<file path="src/rtl/alu_pkg.sv">
// Shared ALU types: opcodes, NZCV flags and the request record seen by the issue scheduler.
package alu_pkg;

  typedef enum logic [3:0] {
    ALU_ADD = 4'd0,
    ALU_SUB = 4'd1,
    ALU_AND = 4'd2,
    ALU_ORR = 4'd3,
    ALU_EOR = 4'd4,
    ALU_LSL = 4'd5,
    ALU_LSR = 4'd6,
    ALU_ASR = 4'd7
  } alu_op_t;

  typedef struct packed {
    logic n;
    logic z;
    logic c;
    logic v;
  } alu_flags_t;

  typedef struct packed {
    alu_op_t     op;
    logic [31:0] a;
    logic [31:0] b;
    logic        setf;
  } alu_req_t;

  localparam alu_op_t ALU_OP_LAST = ALU_ASR;

  // Any encoding past the last defined opcode is accepted but flagged as an error.
  function automatic logic op_is_illegal(input logic [3:0] op);
    return op > 4'(ALU_OP_LAST);
  endfunction

endpackage

</file>
<file path="src/rtl/alu_issue_scheduler_rr_arbiter.sv">
// Round-robin arbiter: one-hot grant scanning upward from a registered pointer with wrap.
module rr_arbiter #(
  parameter int N = 2
) (
  input  logic                 clk,
  input  logic                 rst,
  input  logic [N-1:0]         req,
  input  logic                 advance,
  output logic [N-1:0]         grant,
  output logic [$clog2(N)-1:0] ptr
);

  localparam int PW = $clog2(N);

  logic [PW-1:0] winner;
  logic [PW-1:0] ptr_next;
  logic          found;
  int            idx;

  always_comb begin
    grant  = '0;
    winner = ptr;
    found  = 1'b0;
    idx    = 0;
    for (int i = 0; i < N; i++) begin
      idx = int'(ptr) + i;
      if (idx >= N) idx = idx - N;
      if (!found && req[idx]) begin
        grant[idx] = 1'b1;
        winner     = PW'(idx);
        found      = 1'b1;
      end
    end
    ptr_next = (winner == PW'(N - 1)) ? '0 : winner + PW'(1);
  end

  // The pointer only moves past a requester that was actually accepted.
  always_ff @(posedge clk or posedge rst) begin
    if (rst) begin
      ptr <= '0;
    end else if (advance && |req) begin
      ptr <= ptr_next;
    end
  end

endmodule

</file>
<file path="src/rtl/alu_issue_scheduler.sv">
// Shares one external combinational ALU between requesters via an issue slot and a response slot,
// and owns the architectural APSR NZCV register.
module alu_issue_scheduler
  import alu_pkg::*;
#(
  parameter int NUM_REQ = 2,
  parameter int DATA_W  = 32
) (
  input  logic                  clk,
  input  logic                  rst,
  input  logic [NUM_REQ-1:0]    req_valid,
  output logic [NUM_REQ-1:0]    req_ready,
  input  logic [4*NUM_REQ-1:0]  req_op,
  input  logic [DATA_W*NUM_REQ-1:0] req_a,
  input  logic [DATA_W*NUM_REQ-1:0] req_b,
  input  logic [NUM_REQ-1:0]    req_setf,
  output logic [NUM_REQ-1:0]    resp_valid,
  input  logic [NUM_REQ-1:0]    resp_ready,
  output logic [DATA_W-1:0]     resp_result,
  output logic [3:0]            resp_flags,
  output logic                  resp_err,
  output logic [3:0]            alu_op,
  output logic [DATA_W-1:0]     alu_a,
  output logic [DATA_W-1:0]     alu_b,
  input  logic [DATA_W-1:0]     alu_result,
  input  logic [3:0]            alu_flags,
  output logic [3:0]            apsr_flags,
  output logic                  busy
);

  localparam int OW = $clog2(NUM_REQ);

  logic              i_valid, i_setf;
  logic [OW-1:0]     i_owner;
  logic [3:0]        i_op;
  logic [DATA_W-1:0] i_a, i_b;

  logic              r_valid, r_err;
  logic [OW-1:0]     r_owner;
  logic [DATA_W-1:0] r_result;
  alu_flags_t        r_flags;
  alu_flags_t        apsr;

  logic [NUM_REQ-1:0] grant;
  logic [OW-1:0]      rr_ptr_unused;
  logic               r_free, i_adv, accept, i_illegal;

  logic [OW-1:0]     win_idx;
  logic [3:0]        sel_op;
  logic [DATA_W-1:0] sel_a, sel_b;
  logic              sel_setf;

  assign r_free    = !r_valid || resp_ready[r_owner];
  assign i_adv     = i_valid && r_free;
  assign accept    = (!i_valid || i_adv) && (|req_valid) && !rst;
  assign i_illegal = op_is_illegal(i_op);

  rr_arbiter #(.N(NUM_REQ)) u_arb (
    .clk     (clk),
    .rst     (rst),
    .req     (req_valid),
    .advance (accept),
    .grant   (grant),
    .ptr     (rr_ptr_unused)
  );

  assign req_ready = accept ? grant : '0;

  always_comb begin
    win_idx  = '0;
    sel_op   = '0;
    sel_a    = '0;
    sel_b    = '0;
    sel_setf = 1'b0;
    for (int i = 0; i < NUM_REQ; i++) begin
      if (grant[i]) begin
        win_idx  = OW'(i);
        sel_op   = req_op[4*i +: 4];
        sel_a    = req_a[DATA_W*i +: DATA_W];
        sel_b    = req_b[DATA_W*i +: DATA_W];
        sel_setf = req_setf[i];
      end
    end
  end

  // Issue slot refills in the same cycle it hands its operation to the response slot.
  always_ff @(posedge clk or posedge rst) begin
    if (rst) begin
      i_valid <= 1'b0;
      i_owner <= '0;
      i_op    <= '0;
      i_a     <= '0;
      i_b     <= '0;
      i_setf  <= 1'b0;
    end else if (accept) begin
      i_valid <= 1'b1;
      i_owner <= win_idx;
      i_op    <= sel_op;
      i_a     <= sel_a;
      i_b     <= sel_b;
      i_setf  <= sel_setf;
    end else if (i_adv) begin
      i_valid <= 1'b0;
    end
  end

  always_ff @(posedge clk or posedge rst) begin
    if (rst) begin
      r_valid  <= 1'b0;
      r_owner  <= '0;
      r_result <= '0;
      r_flags  <= '0;
      r_err    <= 1'b0;
    end else if (i_adv) begin
      r_valid  <= 1'b1;
      r_owner  <= i_owner;
      r_result <= i_illegal ? '0 : alu_result;
      r_flags  <= alu_flags_t'(alu_flags);
      r_err    <= i_illegal;
    end else if (r_valid && resp_ready[r_owner]) begin
      r_valid <= 1'b0;
    end
  end

  // Illegal operations never touch the architectural flags, whatever setf says.
  always_ff @(posedge clk or posedge rst) begin
    if (rst) begin
      apsr <= '0;
    end else if (i_adv && i_setf && !i_illegal) begin
      apsr <= alu_flags_t'(alu_flags);
    end
  end

  always_comb begin
    resp_valid = '0;
    if (r_valid) resp_valid[r_owner] = 1'b1;
  end

  assign resp_result = r_result;
  assign resp_flags  = r_flags;
  assign resp_err    = r_err;
  assign alu_op      = i_op;
  assign alu_a       = i_a;
  assign alu_b       = i_b;
  assign apsr_flags  = apsr;
  assign busy        = i_valid | r_valid;

endmodule

</file>
<file path="config.mk">
export PLATFORM = asap7
export DESIGN_NAME = alu_issue_scheduler
export DESIGN_NICKNAME = d
export VERILOG_FILES = /design/src/rtl/alu_pkg.sv /design/src/rtl/alu_issue_scheduler_rr_arbiter.sv /design/src/rtl/alu_issue_scheduler.sv
export SDC_FILE = /design/constraint.sdc
export NUM_CORES = 1
export LEC_CHECK = 0
export BUFFER_PORTS_ARGS = -buffer_cell BUFx2_ASAP7_75t_R
export CAP_MARGIN = 20
export CELL_PAD_IN_SITES_DETAIL_PLACEMENT = 1
export CELL_PAD_IN_SITES_GLOBAL_PLACEMENT = 1
export CORE_MARGIN = 1
export CORE_UTILIZATION = 40
export CORNER = TC
export DETAILED_ROUTE_END_ITERATION = 10
export PLACE_DENSITY_LB_ADDON = 0.1
export SYNTH_ARGS = -nofsm -noshare
export SYNTH_HDL_FRONTEND = slang
export SYNTH_SLANG_ARGS = --single-unit
</file>
<file path="constraint.sdc">
# times in ps, capacitances in fF
create_clock -name clk -period 1260 [get_ports clk]
set_clock_uncertainty 20 [all_clocks]
set_input_delay 0 -clock clk [delete_from_list [all_inputs] [get_ports clk]]
set_output_delay 0 -clock clk [all_outputs]
set_load 2 [all_outputs]
</file>
# After elaboration in Yosys (flattened, before gate mapping)
# Cells that the tools add are included.
# word_totals
ram_bits,0
register_bits,115
out_inout_bits,114
rom_bits,0
mem_count,0
latchBits,0
word_cells,93
in_bits,180
# classes
div,0
shift,0
add_sub_neg,4
n_eq_ne,0
mux,38
reduce_logical,21
n_mul,0
magnitude_cmp,9
bitwise_logic,2
# op_table
operator,count
two-way mux 32 bit,7
"greater-or-equal comparator 32 x 1 -> 1 bit, second input constant",2
"< comparator 32 x 3 -> 1 bit, second input constant",2
"greater-or-equal comparator 32 x 3 -> 1 bit, second input constant",1
"subtractor 32 x 3 -> 32 bit, second input constant",1
two-way mux 1 bit,22
logical AND 1 bit,11
two-way mux 2 bit,4
two-way mux 4 bit,2
logical NOT 1 bit,5
"> comparator 4 x 3 -> 1 bit, second input constant",1
nonzero test 2 bit,2
demux 1 bit (select 1 bit),3
"subtractor 1 x 2 -> 3 bit, second input constant",1
"adder 1 x 1 -> 2 bit, second input constant",1
"greater-or-equal comparator 1 x 2 -> 1 bit, second input constant",1
logical OR 1 bit,2
"< comparator 1 x 2 -> 1 bit, second input constant",1
OR 2 bit,1
OR reduction 2 bit,1
"adder 1 bit, second input constant",1
"greater-or-equal comparator 1 bit, second input constant",1
OR 1 bit,1

# Logic depth before layout (Yosys ltp)
# Gate-level depths: netlist (run 1).
# logic_depth
depth_word,11
mapped_depth,8
depth_no_buf,4

# Modules after synthesis
# Synthesis (run 1) repeated with hierarchy kept, for this count alone.
# unflattened
cells_unflattened,712
hier_area_um2,93.574
# modules_own_cells
mod,area_per_inst_um2,cells_per_inst,n_inst,seq_area_each_um2
alu_issue_scheduler,92.510,702,1,43.215
rr_arbiter,1.064,10,1,0.379

# Least setup slack after synthesis (run 1)
# Ideal clock, no wire load.
# synth_path
path_kind,in2reg
from,input port rst
to,register i_a[11] (netlist: alu_a[11])
arrival_ps,568.1
path_slack_ps,648.2
t_required_ps,1216.4
cell_stages,6
path_buffers,2
setup_time_ps,23.6
cell_sequence,INVx1 > NAND2x1 > BUFx2 > BUFx2 > OA21x2 > AOI21x1
# synth_via
elab_chain_cells,2
# synth_lines
element,line_no,source
"start, declared",alu_issue_scheduler.sv:10,"input logic rst,"
logical NOT 1 bit (no line),-,
logical AND 1 bit,alu_issue_scheduler.sv:55,assign accept = (!i_valid || i_adv) && (|req_valid) && !rst;
"end signal, assigned",alu_issue_scheduler.sv:99,i_a <= sel_a;
"end, declared",alu_issue_scheduler.sv:36,"logic [DATA_W-1:0] i_a, i_b;"
# No other way between the ends.
# A chain may end at the register's enable or synchronous reset.

# Worst setup path after layout (run 1)
# layout_path
from,register i_valid
to,register i_b[9] (netlist: alu_b[9])
# layout_via
elab_chain_cells,4
word_cells_on_any_way,5
cone_classes,reduce/logical: 5
# layout_lines
element,line_no,source
"start, declared",alu_issue_scheduler.sv:33,"logic i_valid, i_setf;"
"start signal, assigned",alu_issue_scheduler.sv:89,i_valid <= 1'b0;
"start signal, assigned",alu_issue_scheduler.sv:96,i_valid <= 1'b1;
"start signal, assigned",alu_issue_scheduler.sv:103,i_valid <= 1'b0;
logical NOT 1 bit or logical AND 1 bit (tied branches),"alu_issue_scheduler.sv:55, alu_issue_scheduler.sv:54",
logical OR 1 bit *,alu_issue_scheduler.sv:55,
logical AND 1 bit * (2 in a row),alu_issue_scheduler.sv:55,
"end signal, assigned",alu_issue_scheduler.sv:100,i_b <= sel_b;
"end, declared",alu_issue_scheduler.sv:36,
# Mark *: on every way between the ends. The rest lies on a longest branch, timed or not.

==> results of run 1 <==
through the flow:
stage          hold slack, ps  worst slack [ps]  total power (uW)
3_3_place_gp             4.59               697               511
2_1_floorplan           -13.9               648               430
3_5_place_dp             5.02               694               514
4_1_cts                 -82.0               676               674
5_1_grt                 -49.8               636               759
6_report                -47.7               635               741
layer usage:
metal / wire, um / share of wire / global-route usage
M2: 1300 / 0.30 / 0.242
M3: 2220 / 0.51 / 0.245
M4: 566 / 0.13 / 0.0477
M5: 301 / 0.068 / 0.0475
M6: 1 / 0.00023 / 0
M7: 0 / 0 / 0
report_power, final:
| part | switching [uW] | total [uW] | internal (uW) | leakage [uW] |
|---|---|---|---|---|
| Combinational | 198 | 396 | 198 | 0.0915 |
| Clock | 49.6 | 126 | 76.3 | 0.00731 |
| Sequential | 36.6 | 219 | 182 | 0.0210 |
| Total | 284 | 741 | 457 | 0.120 |
synthesized netlist by cell type (all sizes together):
library cell    n
AND2           37
AO21            1
AO32            1
AOI21          71
AOI22          74
BUF            55
DFFASRHQN     115
INV           116
NAND2           4
NOR2            9
OA21          107
OA211           2
OR2             3
OR3            39
TIEHI           1
final timing paths:
| path | from | endpoint | slack (ps) | depth (start not counted) |
|---|---|---|---|---|
| max | i_valid | alu_b[9] | 635 | 8 |
| min | req_a[26] | alu_a[26] | -48 | 5 |
| max reg2reg | i_valid | alu_b[9] | 635 | 8 |
| min reg2reg | i_owner | r_owner | 44 | 1 |
| max in group asynchronous | rst | resp_flags[2] | 1030 | 10 |
| min in group asynchronous | rst | alu_b[25] | 20 | 7 |
critical path, cell delays in order (launching register included):
cell and delay, ps:
DFFASRHQNx1 58, BUFx3 56, NOR2x1 26, OA211x2 33, BUFx3 74, NOR2x2 130
BUFx3 97, AOI21x1 31, BUFx2 26
area by class of cell:
type | count | area (um2)
Fill cell | 2005 | 63.6
Timing Repair Buffer | 806 | 59.5
Tap cell | 110 | 3.21
Sequential cell | 115 | 43.6
Clock buffer | 26 | 4.65
Tie cell | 115 | 5.03
Inverter | 116 | 5.10
Clock inverter | 6 | 0.481
Multi-Input combinational cell | 348 | 38.5
logic make-up after synthesis:
group | after synthesis | synth area share
flip-flops | 115 | 0.476
buffers and inverters | 171 | 0.102
other | 1 | 0.000478
AND/OR/NAND/NOR | 92 | 0.0886
AO/OA/AOI/OAI | 256 | 0.333
flip-flops by register name, summed over array words and instances, names as in the netlist:
signal	cells
i_owner	1
i_valid	1
alu_op	4
resp_flags	4
u_arb.ptr	1
r_owner	1
alu_b	32
alu_a	32
apsr_flags	4
i_setf	1
resp_result	32
resp_err	1
r_valid	1
timing repair:
action,CTS,global route
hold buffers,228,274
setup buffers,0,0
hold endpoints to repair,151,152
==> qor.csv, run 1 <==
metric,value,unit
status,finished with violations,
violations,negative hold slack,
syn-cell-area,91.5,um2
dieHeight,17.1,um
clk_pin_slew,14,ps
numCtsBuffers,17,
grt_pass1_wl,4.50,mm
clock_path_buffers,2,
period_share,0.496,
syn_inst,635,
final_util,0.716,
dieArea,293,um2
mostFrequentLayoutCells,"799 x BUFx2, 115 x INVx1, 115 x DFFASRHQNx1, 115 x TIEHIx1, 107 x OA21x2",
antenna_cells,0,
drtIter0Drc,175,
critical_path_class,reg2reg,
post-route-min-period,625,ps
tns,0,ps
ant_nets,0,
ir_drop,1.60,mV
drv_cap,0,
critPathRequiredTime,1306,ps
ctsResizeCount,0,
grt_max_degree,77,
cellPowerDensity,4630,nW/um2
yosys.area.top_type,DFFASRHQNx1,
whs,-47.7,ps
synth_cell_types,18,
core-area,224,um2
portBuffers,293,
vias,11007,
place.gp.congestion,0.535,
setup_violations,0,
final_area,160,um2
maxSlewHeadroom,0.274,
grt_setup_unrepaired,no,
synth-warning-count,1,
arrival,672,ps
hpwlAfterDp,1.78,mm
clock-sinks,115,
drive_gt1_frac,0.646,
dr.pass1.iters,4,
instances_no_fill,1642,
dpl_cell_area,118,um2
path_max_fanout,73,
syn_avg_cell_area,0.144,um2
grt_overflow_total,0,
dp_cells,1106,
die_x,17.1,um
leakage,0.120,uW
io_pins,294,
cts-root-buf,BUFx4,
cts_max_level,4,
layout_commonest_cell,BUFx2,
finalHoldViolCount,54,
placementRows,55,
cts_tree,built,
synth_area_leaders,"DFFASRHQNx1 48%, OA21x2 12%, AOI22x1 12%, AOI21x1 9.1%, INVx1 5.5%",
synth_top_area_share,0.476,
yosysSeqAreaShare,0.476,
grt_usage,0.119,
initial_core_util,0.409,
crit_path_end_kind,flop,
grt_pass1_vias,8680,
hold_path_class,in2reg,
avgViaCountPerCell,6.70,
final_nets,1699,
drt-total-wl,4.40,mm
clk_latency,84,ps
slew_violations,0,
fmax,1600,MHz
drcViolationCount,0,
ys_seq_elements,115,
syn2layout_area_growth,75.0,%
wl_per_cell,2.68,um
worstMarginPinSlew,232,ps
critPathLaunchType,flop,
Power figures use the tool's default switching activity.
==> run 2, diff against run 1 <==
CORE_UTILIZATION = 35   (was 40)
clock period = 523 ps   (was 1260 ps; I/O delays follow)
==> run 2 against run 1 <==
The flow still finishes with violations (negative hold slack). Sequential power is 130% higher. Die area is 13% higher. Non-clock buffer count is 12 higher.
==> qor.csv, run 2 (synthesized netlist as in run 1, its figures left out) <==
metric,value,unit,change
clk_pin_slew,15,ps,about the same
ir_drop,4.97,mV,+210%
grt_overflow_total,0,,unchanged
slowest_delay,77,ps,-52 ps
crit_buf_inv,2,,-2
critPathRequiredTime,503,ps,-803 ps
fmax,2220,MHz,
slowest_stage,DFFASRHQNx1,,
grt_pass1_vias,8554,,-1.5%
period_share,0.861,,
pwr-share-clk,0.171,,about the same
numCtsBuffers,17,,unchanged
dieHeight,18.2,um,+6.1%
drt-total-wl,3.70,mm,-16%
grt_max_degree,117,,+52%
slew_violations,0,,unchanged
clock_path_buffers,2,,unchanged
clk_latency,83,ps,-2 ps
power.share.switching,0.377,,-0.00708
mostFrequentLayoutCells,"804 x BUFx2, 115 x INVx1, 115 x DFFASRHQNx1, 115 x TIEHIx1, 107 x OA21x2",,
initial_core_util,0.357,,-0.0520
worstMarginPinSlew,227,ps,-5.06 ps
layout_commonest_cell,BUFx2,,
postCtsSetupRepairBufs,0,,unchanged
cts-root-buf,BUFx4,,
power_frac_seq,0.290,,-0.005
grt_setup_unrepaired,no,,
avgViaCountPerCell,6.18,,-7.9%
arrival,431,ps,-241 ps
path_max_fanout,72,,-1.4%
switchingPower,657,uW,+130%
critical_path_class,reg2out,,
hpwlAfterDp,1.80,mm,+1.1%
leakage,0.121,uW,+0.67%
hp-start,req_a[20],,
hold_path_class,in2reg,,
ant_nets,0,,unchanged
core-area,256,um2,+15%
finalHoldViolCount,53,,-1.9%
place.gp.congestion,0.551,,+3.0%
portBuffers,293,,unchanged
p_int,1090,uW,+140%
crit_family,simple AND/OR/NAND/NOR gates,,
drcViolationCount,0,,unchanged
whs,-47.6,ps,+0.0437 ps
critPathLaunchType,flop,,
tns,0,ps,unchanged
placementRows,59,,+7.3%
syn2layout_area_growth,76.1,%,
drv_cap,0,,unchanged
ctsResizeCount,0,,unchanged
totalPowerFinal,1740,uW,+140%
dr.pass1.iters,4,,unchanged
die_x,18.2,um,+6.1%
worstPathCellList,NAND2x1 > OA211x2 > BUFx3 > NOR2x1 > AND2x2 > BUFx2,,
grt_usage,0.103,,-0.0155
antenna_cells,0,,unchanged
drtIter0Drc,140,,-20%
p_comb_frac,0.539,,+0.004
vias,10266,,-6.7%
final_nets,1711,,+0.71%
violations,negative hold slack,,
drive_gt1_frac,0.648,,+0.00275
wl_per_cell,2.23,um,-17%
cts_max_level,4,,unchanged
cts_tree,built,,
setup_violations,0,,unchanged
status,finished with violations,,
post-route-min-period,451,ps,
maxSlewHeadroom,0.289,,+0.0158
critPathLaunch,r_owner,,
cellPowerDensity,10800,nW/um2,+130%
clock-sinks,115,,unchanged
reg2reg_from,u_arb.ptr,,
crit_path_end_kind,output port,,
dieArea,330,um2,+13%
io_pins,294,,unchanged
grt_pass1_wl,4.32,mm,-3.9%
[run 2: tightest hold or removal path, delay by kind of cell]
family / cells / cell delay [ps]
buf+inv: 3 / 52
compound gates: 2 / 18
[run 2: metal layers]
layer  wire length, um  vias up  GRT usage
M1                   -     3794          -
M2                1230     5600      0.218
M3                1920      692      0.206
M4                 384      180     0.0511
M5                 170        0     0.0335
M6                   0        0          0
M7                   0        -          0
[run 2: stage by stage]
stage / hold WS, ps / util / setup slack, ps / cell area (um2) / instances
global route: -50.2 / 0.628 / 58.1 / 161 / 1662
detailed placement: 5.02 / 0.463 / 165 / 119 / 1119
global placement: 4.66 / 0.463 / 167 / 119 / 1119
floorplan: -13.9 / - / 119 / 96.5 / 749
CTS: -82.4 / 0.549 / 73.2 / 141 / 1383
finish: -47.6 / 0.628 / 72.5 / 161 / 1662
[run 2: layout make-up]
| cell class | instances | area, um2 |
|---|---|---|
| Clock buffer | 20 | 3.95 |
| Timing Repair Buffer | 818 | 60.2 |
| Fill cell | 2198 | 95.3 |
| Tie cell | 115 | 5.03 |
| Multi-Input combinational cell | 348 | 38.5 |
| Inverter | 116 | 5.10 |
| Tap cell | 118 | 3.44 |
| Sequential cell | 115 | 43.6 |
| Clock inverter | 12 | 1.18 |
[run 2: timing repair]
| action | 4_1_cts | 5_1_grt |
|---|---|---|
| hold buffers | 232 | 279 |
| hold endpoints to repair | 227 | 227 |
| endpoints found under the setup margin | 0 | 0 |
[run 2: worst paths after layout]
path                                 endpoint  slack, ps  depth (start not counted)
min in group asynchronous            alu_a[2]       0.05                          6
max in group asynchronous       apsr_flags[3]        404                          6
worst max-delay path             req_ready[1]         72                          6
worst min register to register        r_owner         37                          1
worst max register to register      alu_a[29]         97                          9
worst min-delay path                alu_a[20]        -48                          5
[run 2: power groups by stage]
stage          Combinational (uW)  Clock, uW  Sequential (uW)
2_1_floorplan                 537          0              497
3_3_place_gp                  736          0              502
3_5_place_dp                  739          0              504
4_1_cts                       834        300              499
5_1_grt                       985        308              511
6_report                      941        298              506
==> run 3, diff against run 2 <==
CAP_MARGIN = not set   (was 20)
CORE_ASPECT_RATIO = 1.25   (was not set)
==> run 3 against run 2 <==
The flow still finishes with violations (negative hold slack). Critical endpoint is now req_ready[0]. Clock power up 3%. Cell area up 0.61%. Largest cell class unchanged. First-iteration DRC count up 60%. Global-route usage up 0.53 points. Die area up 0.12%. Sequential share of layout area down 0.16 points. Routed wire length up 11%. Maximum frequency down 0.50%. Core utilization up 0.24 points. Setup slack worse by 2.3 ps. Combinational power up 2%.
==> qor.csv, run 3 (synthesized netlist as in run 1, its figures left out) <==
metric,value,unit,change
io_pins,294,,unchanged
layout_commonest_cell,BUFx2,,
maxSlewHeadroom,0.227,,-0.0627
pwr-share-clk,0.173,,+0.002
final_util,0.631,,+0.00238
clock-sinks,115,,unchanged
cts_max_level,4,,unchanged
cts_tree,built,,
p_comb_frac,0.539,,about the same
antenna_cells,0,,unchanged
portBuffers,293,,unchanged
power.share.switching,0.379,,+0.00203
critical_path_class,reg2out,,
period_share,0.866,,+0.00433
drcViolationCount,0,,unchanged
die_x,16.5,um,-9.4%
finalHoldViolCount,51,,-3.8%
worstMarginPinSlew,247,ps,+20.1 ps
clock_path_buffers,2,,unchanged
dieHeight,20.1,um,+11%
syn2layout_area_growth,77.1,%,
vias,10659,,+3.8%
path_max_fanout,72,,unchanged
ir_drop,2.94,mV,-41%
cellPowerDensity,10900,nW/um2,+0.97%
grt_pass1_vias,8739,,+2.2%
hold_path_class,in2reg,,
wl_per_cell,2.44,um,+9.5%
drv_cap,0,,unchanged
slew_violations,0,,unchanged
grt_usage,0.109,,+0.00533
fmax,2210,MHz,-0.50%
clk_latency,86,ps,+3 ps
initial_core_util,0.356,,-0.000810
place.gp.congestion,0.537,,-2.6%
hpwlAfterDp,1.81,mm,+0.66%
critPathRequiredTime,503,ps,about the same
crit_family,simple AND/OR/NAND/NOR gates,,
avgViaCountPerCell,6.33,,+2.5%
final_nets,1719,,+0.47%
leakage,0.121,uW,+0.43%
slowest_delay,78,ps,about the same
drtIter0Drc,224,,+60%
grt_overflow_total,0,,unchanged
crit_buf_inv,2,,unchanged
status,finished with violations,,
power_frac_seq,0.288,,-0.002
ant_nets,0,,unchanged
crit_path_end_kind,output port,,
clk_pin_slew,16,ps,about the same
grt_pass1_wl,4.56,mm,+5.4%
dr.pass1.iters,4,,unchanged
whs,-49.4,ps,-1.77 ps
drive_gt1_frac,0.650,,+0.00181
arrival,433,ps,+2 ps
violations,negative hold slack,,
placementRows,66,,+12%
critPathLaunchType,flop,,
post-route-min-period,453,ps,+2.27 ps
worstPathCellList,NAND2x1 > OA211x2 > BUFx3 > NOR2x1 > AND2x2 > BUFx2,,
p_int,1100,uW,+1.2%
dieArea,330,um2,+0.12%
drt-total-wl,4.11,mm,+11%
numCtsBuffers,17,,unchanged
switchingPower,671,uW,+2.1%
grt_max_degree,117,,unchanged
setup_violations,0,,unchanged
tns,0,ps,unchanged
core-area,257,um2,+0.23%
slowest_stage,DFFASRHQNx1,,
cts-root-buf,BUFx4,,
totalPowerFinal,1770,uW,+1.6%
mostFrequentLayoutCells,"813 x BUFx2, 115 x INVx1, 115 x DFFASRHQNx1, 115 x TIEHIx1, 107 x OA21x2",,
grt_setup_unrepaired,no,,
ctsResizeCount,0,,unchanged
==> run 3: per-stage QoR <==
stage	area, um2	setup slack, ps	cells
2_1_floorplan	96.5	119	749
3_5_place_dp	119	161	1132
6_report	162	70.2	1684
3_3_place_gp	119	169	1132
5_1_grt	162	58.8	1684
4_1_cts	141	71.9	1400
==> run 3: worst register-to-register path, stage by stage, from the launching register on <==
cell and delay (ps):
DFFASRHQNx1 73, NAND2x1 26, AND2x2 82, BUFx3 78
AOI22x1 33, BUFx2 25, BUFx2 18, BUFx2 21
AOI21x1 16, BUFx2 25
==> run 3: repair_timing <==
| item | in CTS | in global routing |
|---|---|---|
| hold buffers | 236 | 284 |
| setup buffers | 0 | 0 |
| hold endpoints to repair | 227 | 227 |
==> run 3: cell type report <==
| class | instances | area, um2 |
|---|---|---|
| fill | 2203 | 94.9 |
| timing repair buffer | 826 | 60.8 |
| sequential | 115 | 43.6 |
| multi-input combinational | 348 | 38.5 |
| inverter | 116 | 5.10 |
| tie | 115 | 5.03 |
| clock buffer | 22 | 4.36 |
| tap | 132 | 3.85 |
| clock inverter | 10 | 0.831 |
==> run 3: worst paths after layout <==
check / from / endpoint / slack [ps] / cells past startpoint
max: r_owner / req_ready[0] / 70 / 6
max in group asynchronous: rst / apsr_flags[1] / 386 / 7
min reg2reg: i_owner / r_owner / 38 / 1
min in group asynchronous: rst / alu_a[6] / 21 / 7
max reg2reg: u_arb.ptr / alu_a[9] / 87 / 9
min: req_a[31] / alu_a[31] / -49 / 5
==> run 3: power groups by stage <==
stage | clock network, uW | logic, uW | registers, uW
after floorplan | 0 | 537 | 497
after global placement | 0 | 738 | 503
after detailed placement | 0 | 739 | 504
after CTS | 305 | 836 | 499
after global routing | 314 | 996 | 515
final | 306 | 956 | 510
==> run 3: routing by layer <==
| layer | global-route usage | vias up | wire (um) |
|---|---|---|---|
| M6 | 0 | 0 | 0 |
| M2 | 0.223 | 5791 | 1300 |
| M5 | 0.0389 | 0 | 270 |
| M7 | 0 | - | 0 |
| M1 | - | 3810 | - |
| M3 | 0.219 | 846 | 2100 |
| M4 | 0.0517 | 212 | 431 |
